### src/rtl/ddr_frame_reader_if.sv
// Read-request bus between the frame reader and the DDR controller:
// one request in flight, completed by a single-cycle acknowledge with data.
interface ddr_frame_reader_if;
  logic        read;
  logic [23:0] readAddress;
  logic        readAcknowledge;
  logic [15:0] readData;

  modport master (
    output read,
    output readAddress,
    input  readAcknowledge,
    input  readData
  );

  modport slave (
    input  read,
    input  readAddress,
    output readAcknowledge,
    output readData
  );
endinterface

### src/rtl/ddr_frame_reader.sv
// Streams FRAME_WORDS consecutive DDR words, one request at a time, into a
// first-word-fall-through pixel FIFO; frameStart restarts the fetch at any point.
module ddr_frame_reader #(
  parameter logic [23:0] BASE_ADDR   = 24'h000000,
  parameter int          FRAME_WORDS = 307200,
  parameter int          FIFO_DEPTH  = 16
) (
  input  logic               clk133_p,
  input  logic               rst,
  input  logic               frameStart,
  input  logic               pixelPop,
  output logic [15:0]        pixelData,
  output logic               pixelValid,
  output logic               underflow,
  output logic               busy,
  ddr_frame_reader_if.master ddr
);

  localparam int PTR_W = $clog2(FIFO_DEPTH);
  localparam int CNT_W = (FRAME_WORDS > 1) ? $clog2(FRAME_WORDS) : 1;

  localparam logic [CNT_W-1:0] LAST_WORD  = CNT_W'(FRAME_WORDS - 1);
  localparam logic [PTR_W:0]   FULL_LEVEL = (PTR_W + 1)'(FIFO_DEPTH);
  localparam logic [PTR_W:0]   ONE_SHORT  = (PTR_W + 1)'(FIFO_DEPTH - 1);

  typedef enum logic [1:0] {
    IDLE,
    FETCH,
    HOLD,
    ABORT
  } state_t;

  state_t state;
  state_t state_next;

  logic [23:0]      addr;
  logic [CNT_W-1:0] word_count;

  logic [15:0]      mem [FIFO_DEPTH];
  logic [PTR_W-1:0] wr_ptr;
  logic [PTR_W-1:0] rd_ptr;
  logic [PTR_W:0]   level;
  logic [PTR_W:0]   level_after_pop;

  logic push;
  logic pop;
  logic restart;
  logic advance;
  logic clear_underflow;

  assign pop             = pixelPop && pixelValid;
  assign level_after_pop = level - {{PTR_W{1'b0}}, pop};

  // NOTE: sequential state uses non-blocking assignments so every register
  // samples the pre-edge values of the others, regardless of statement order.
  always_ff @(posedge clk133_p or negedge rst) begin
    if (!rst) begin
      state <= IDLE;
    end else begin
      state <= state_next;
    end
  end

  // NOTE: every signal written here gets a default first, otherwise a path
  // that leaves it unassigned would infer a latch.
  always_comb begin
    state_next      = state;
    push            = 1'b0;
    advance         = 1'b0;
    restart         = 1'b0;
    clear_underflow = 1'b0;

    case (state)
      IDLE: begin
        if (frameStart) begin
          restart         = 1'b1;
          clear_underflow = 1'b1;
          state_next      = FETCH;
        end
      end

      FETCH: begin
        if (frameStart) begin
          // The in-flight request must still complete; its word is dropped.
          clear_underflow = 1'b1;
          if (ddr.readAcknowledge) begin
            restart    = 1'b1;
            state_next = FETCH;
          end else begin
            state_next = ABORT;
          end
        end else if (ddr.readAcknowledge) begin
          push    = 1'b1;
          advance = 1'b1;
          if (word_count == LAST_WORD) begin
            state_next = IDLE;
          end else if (level_after_pop == ONE_SHORT) begin
            state_next = HOLD;
          end else begin
            state_next = FETCH;
          end
        end
      end

      HOLD: begin
        if (frameStart) begin
          restart         = 1'b1;
          clear_underflow = 1'b1;
          state_next      = FETCH;
        end else if (level_after_pop != FULL_LEVEL) begin
          state_next = FETCH;
        end
      end

      ABORT: begin
        if (ddr.readAcknowledge) begin
          restart    = 1'b1;
          state_next = FETCH;
        end
      end

      default: state_next = IDLE;
    endcase
  end

  always_comb begin
    ddr.read        = (state == FETCH) || (state == ABORT);
    ddr.readAddress = addr;
    busy            = (state != IDLE);
    pixelValid      = (level != '0);
    pixelData       = pixelValid ? mem[rd_ptr] : 16'h0000;
  end

  // Address, word counter, FIFO pointers and the sticky underflow flag.
  always_ff @(posedge clk133_p or negedge rst) begin
    if (!rst) begin
      addr       <= 24'h000000;
      word_count <= '0;
      wr_ptr     <= '0;
      rd_ptr     <= '0;
      level      <= '0;
      underflow  <= 1'b0;
    end else begin
      if (restart) begin
        addr       <= BASE_ADDR;
        word_count <= '0;
        wr_ptr     <= '0;
        rd_ptr     <= '0;
        level      <= '0;
      end else begin
        if (advance) begin
          addr       <= addr + 24'd1;
          word_count <= word_count + CNT_W'(1);
        end
        if (push) begin
          wr_ptr <= wr_ptr + PTR_W'(1);
        end
        if (pop) begin
          rd_ptr <= rd_ptr + PTR_W'(1);
        end
        level <= level_after_pop + {{PTR_W{1'b0}}, push};
      end

      if (clear_underflow) begin
        underflow <= 1'b0;
      end else if (pixelPop && !pixelValid) begin
        underflow <= 1'b1;
      end
    end
  end

  // NOTE: FIFO storage has no reset; occupancy gates what is visible, so stale
  // contents are never observed and the array can map onto plain RAM.
  always_ff @(posedge clk133_p) begin
    if (push) begin
      mem[wr_ptr] <= ddr.readData;
    end
  end

endmodule

### src/flat_wrapper.sv
// flat-port wrapper written by rule: the top's interface ports become plain ports
module ddr_frame_reader_flat 
#(
  parameter logic [23:0] BASE_ADDR   = 24'h000000,
  parameter int          FRAME_WORDS = 307200,
  parameter int          FIFO_DEPTH  = 16
)
  (clk133_p, rst, frameStart, pixelPop, pixelData, pixelValid, underflow, busy, ddr_read, ddr_readAddress, ddr_readAcknowledge, ddr_readData);
  ddr_frame_reader_if ddr_i ();
  input  logic clk133_p;
  input  logic rst;
  input  logic frameStart;
  input  logic pixelPop;
  output logic [15:0] pixelData;
  output logic pixelValid;
  output logic underflow;
  output logic busy;
  output wire logic [$bits(ddr_i.read)-1:0] ddr_read;
  output wire logic [$bits(ddr_i.readAddress)-1:0] ddr_readAddress;
  input wire logic [$bits(ddr_i.readAcknowledge)-1:0] ddr_readAcknowledge;
  input wire logic [$bits(ddr_i.readData)-1:0] ddr_readData;
  assign ddr_read = ddr_i.read;
  assign ddr_readAddress = ddr_i.readAddress;
  assign ddr_i.readAcknowledge = ddr_readAcknowledge;
  assign ddr_i.readData = ddr_readData;
  ddr_frame_reader #(.BASE_ADDR(BASE_ADDR), .FRAME_WORDS(FRAME_WORDS), .FIFO_DEPTH(FIFO_DEPTH)) u_core (.clk133_p(clk133_p), .rst(rst), .frameStart(frameStart), .pixelPop(pixelPop), .pixelData(pixelData), .pixelValid(pixelValid), .underflow(underflow), .busy(busy), .ddr(ddr_i));
endmodule
### config.mk
export PLATFORM = asap7
export DESIGN_NAME = ddr_frame_reader_flat
export DESIGN_NICKNAME = d
export VERILOG_FILES = /design/src/rtl/ddr_frame_reader_if.sv /design/src/rtl/ddr_frame_reader.sv /design/src/flat_wrapper.sv
export SDC_FILE = /design/constraint.sdc
export NUM_CORES = 1
export LEC_CHECK = 0
export BUFFER_PORTS_ARGS = -buffer_cell BUFx3_ASAP7_75t_R
export CORE_MARGIN = 2.5
export CORE_UTILIZATION = 50
export CORNER = BC
export CTS_CLUSTER_SIZE = 30
export DETAILED_ROUTE_END_ITERATION = 16
export GPL_TIMING_DRIVEN = 0
export PLACE_DENSITY = 0.73
export SYNTH_ARGS = -nofsm -noshare
export SYNTH_HDL_FRONTEND = slang
export SYNTH_SLANG_ARGS = --single-unit
### constraint.sdc
# times in ps, capacitances in fF
create_clock -name clk133_p -period 280 [get_ports clk133_p]
set_clock_uncertainty 10 [all_clocks]
set_input_delay 14 -clock clk133_p [delete_from_list [all_inputs] [get_ports clk133_p]]
set_output_delay 14 -clock clk133_p [all_outputs]
set_load 5 [all_outputs]
==> out/results.env <==
RUN_STATUS='complete, but fails checks'
VIOLATED_CHECKS='setup timing'
DRT-INITIAL-DRC-COUNT=311
TRITONCTS='done'
CELL_TYPE_WITH_THE_HIGHEST_AGGREGATE_AREA_IN_THE_NETLIST='DFFHQNx1'
HOLDCRITPATHCLASS='input pin to asynchronous set/reset pin'
DIE_W_MICRONS=26.08
CP.DEPTH=8
PLACE.PORT_BUFFERS=62
GP_CONGESTION=0.5828
SYNTH.LIB_CELLS_USED.DISTINCT=39
SW_FRAC_OF_TOTAL_PCT=31.17
FLOW.AREA_GROWTH_FROM_SYNTHESIS_PCT=14.44
VIA_COUNT_OF_THE_FIRST_GLOBAL_ROUTING_PASS=14721
PEAKVDDDROP_mV=11.44
SYNTH_ASYNC_SR_FLOP_SHARE_PCT=18.73
CELL_FAMILY_WITH_MOST_CP_DELAY='buffers and inverters'
RSZ0062_AT_GRT='true'
PERIOD_SHARE_PCT=108.3
POST_SYNTH_MAIN_AREA_CONTRIBUTORS='DFFHQNx1 34%, DFFASRHQNx1 10%, AO21x1 9.1%, OA21x2 7.8%, NAND2x1 7.6%'
RRSETUPSLACK_PS=18
YOSYS_WARNINGS=1
REPORT.FINAL.HOLD_VIOL_COUNT=0
TIMING.CRITICAL_PATH.CELLS='BUFx6f > BUFx12f > BUFx12f > BUFx6f > OA211x2 > OA21x2 > AO32x1 > BUFx3'
DIE_AREA_SQ_UM=680.3
CRIT_PATH_MAX_INCR_DELAY_PS=42
CRITICAL_PATH.N_BUFFERS_INVERTERS=5
SYNTH_LARGEST_TYPE_AREA_FRACTION_PCT=33.59
END_KIND='primary output'
CRITPATHLAUNCH='u_core.rd_ptr[0]$_DFFE_PN0P_'
CLOCK-SINKS=315
CRITICAL_PATH.MAX_FANOUT=10
FINAL_CRITICAL_PATH_SETUP_SLACK_PS=-23.36
ANTENNA-DIODE-COUNT=0
GRT_FIRST_PASS_WIRELENGTH_MM=8.288
SYNTH_COMMONEST_CELLS='256 x DFFHQNx1, 231 x AO21x1, 193 x NAND2x1'
DIE_H_MICRONS=26.08
RR_STARTPOINT='u_core.state[1]$_DFFE_PN0P_'
GRT_UTIL_ALL_LAYERS_PCT=9.586
FINISH.UTILIZATION_PCT=58.24
P_PER_AREA_nW_PER_UM2=19760
IOS=65
SYN-CELL-AREA_SQ_UM=222.2
ROUTED_WIRELENGTH_MM=5.534
FINISH.NET_COUNT=1983
TIMING.FMAX_GHz=3.296
POST_SYNTH.CELL_AREA_AVG_SQ_UM=0.1313
SETUP-VIOLATIONS-FINAL=16
CORE_AREA_SQ_UM=436.7
DRT.ANTENNA.VIOLATING_NETS=0
ROUTE.VIAS.TOTAL=16522
FIN_CRIT_PS=303.4
TIMING.MAX_CAP.VIOLATIONS=0
ROUTE.DETAILED.DRC=0
CLOCK_TREE.ROOT_CELL='BUFx4'
P_CLK_SHARE_PCT=27.9
DRT_PRE_ANTENNA_ITERS=4
CLOCK_PATH_BUFFERS=3
YS_SEQ_ELEMENTS=315
SYNTH_MOST_COMMON_CELL='DFFHQNx1'
WORST_SKEW_PAIR.LATE_LATENCY_PS=75
NETLIST_INSTANCES=1692
STARTPOINT_TYPE='flip-flop'
SYNTHFLOPTYPE='DFFHQNx1'
WORST_SLEW_PIN_SLEW_PS=222.4
REG2REGPATHDEPTH=8
POST-DP-HPWL_MM=3.934
P_SW_W=0.001567
MAXSLEWVIOLCOUNT=0
CRITPATHKIND='flip-flop to primary output'
TRITONCTS.NUM_BUFFERS=38
POWER.INTERNAL_W=0.003460
PIN_COUNT_OF_THE_BIGGEST_NET_ENTERING_GLOBAL_ROUTING=60
P_SEQ_SHARE_PCT=39.4
TIMING.CRITICAL_PATH.REQUIRED_PS=256
YOSYSSEQAREASHARE_PCT=43.65
WORST_SLEW_MARGIN_REL_PCT=30.48
POWER_LEAKAGE_nW=168.4
RATIO_OF_CELLS_WITH_DRIVE_ABOVE_1_IN_THE_FINAL_LAYOUT_PCT=37.53
WORST_SETUP_PATH_ENDPOINT='pixelData[9]'
COMB_POWER_SHARE_PCT=32.7
CLOCK_TREE.HTREE_LEVEL_COUNT=2
TIMING.CRITICAL_PATH.ARRIVAL_PS=279
CTS.REPORTEDPATHS.CLKPINSLEW_PS=13
CPMAXSTAGEDELAYCELL='DFFASRHQNx1'
FLOORPLAN.ROWS=77
GLOBAL_ROUTE.OVERFLOW_TOTAL=0
WORSTREG2REGEND='u_core.mem[3][0]$_DFFE_PP_'
VIAS_PER_CELL=7.713
INITIAL_CORE_UTIL_PCT=50.89
PRE_CTS_WS_PS=16.19
DRT-WIRELENGTH-PER-CELL_MICRONS=2.584
power by group through the flow:
stage	Combinational, W	Sequential, W	Clock, W
6_report	0.00164	0.00198	0.00140
2_1_floorplan	0.00120	0.00202	0
4_1_cts	0.00163	0.00198	0.00140
5_1_grt	0.00170	0.00199	0.00146
3_5_place_dp	0.00149	0.00203	0
3_3_place_gp	0.00148	0.00203	0
worst min-delay path by stage:
stage | to | slack [ps]
CTS | u_core.mem[2][6]$_DFFE_PP_ | 0.03
global route | u_core.mem[15][9]$_DFFE_PP_ | 0.3
floorplan | u_core.ddr.readAddress[0]$_DFFE_PN0P_ | -13
finish | u_core.level[0]$_DFF_PN0_ | 1
global placement | u_core.mem[8][3]$_DFFE_PP_ | 26
detailed placement | u_core.mem[8][3]$_DFFE_PP_ | 26
worst register-to-register path, stage by stage, from the launching register on:
cell and delay (ps):
DFFASRHQNx1 39, BUFx3 19, INVx1 14, OR4x1 38
BUFx6f 23, OR4x1 44, BUFx3 34, NAND2x1 16
OA21x2 17
cell usage in the layout, fill, tap and decap left out, types with 15 or more instances in the layout:
cell         count
NOR2x1         133
AND3x1          37
INVx1           90
AO21x1         231
NAND2x1        193
DFFASRHQNx1     59
AND2x2          99
BUFx3          102
AO32x1          19
OA21x2         169
OAI21x1         58
OR3x1           50
OA211x2         50
TIEHIx1         59
BUFx2          198
BUFx8           36
OR4x1           15
DFFHQNx1       256
AOI22x1         17
BUFx4f          20
layer usage:
layer	track usage, %	vias to the layer above	routed length, microns
M1	-	6194	-
M2	22.07	9146	2009
M3	19.29	1078	2682
M4	3.802	100	730
M5	1.399	2	104
M6	0	2	0
M7	0.1070	-	7
timing repair:
item / CTS / global route
resized for setup: 70 / 9
endpoints found under the setup margin: 16 / 16
endpoints found under the hold margin: 342 / 4
setup buffers: 2 / 0
pin swaps: 5 / 2
cloned: 2 / 0
hold buffers: 106 / 1
layout make-up:
type	count	area, sq um
clock buffer	63	8.938
sequential	315	97.02
tap	154	4.491
timing repair buffer	173	13.66
tie	59	2.581
inverter	94	4.214
buffer	144	13.19
fill	2332	182.4
clock inverter	3	0.2041
multi-input combinational	1137	110.0
cells by family (layout without fill, tap and decap cells):
logic type                Yosys count  count (layout)  synth area share (%)
AOI/OAI and AO/OA                 550             550                 24.98
xor gates and xnor gates           11              11                0.8004
buffers and inverters             239             477                 6.947
DFF                               315             315                 43.65
other                               1              59               0.01968
and+or+nand+nor                   576             576                 23.60
flip-flops by register name, indices dropped and copies added (netlist names):
signal and count:
u_core.mem 256, u_core.ddr.readAddress 24, u_core.word_count 19, u_core.level 5
u_core.rd_ptr 4, u_core.wr_ptr 4, u_core.state 2, u_core.underflow 1
stage by stage:
stage / power [W] / instance area (sq um) / std cells / hold WS, ps / setup TNS, ps
3_5_place_dp: 0.003516 / 234.7 / 1966 / 25.74 / 0
4_1_cts: 0.005011 / 253.9 / 2141 / 0.03311 / -319.5
5_1_grt: 0.005153 / 254.3 / 2142 / 0.3387 / -456.3
2_1_floorplan: 0.003218 / 224.8 / 1750 / -12.90 / 0
6_report: 0.005027 / 254.3 / 2142 / 1.261 / -322.1
3_3_place_gp: 0.003511 / 234.7 / 1966 / 25.66 / 0
(Power assumes the default switching activity.)
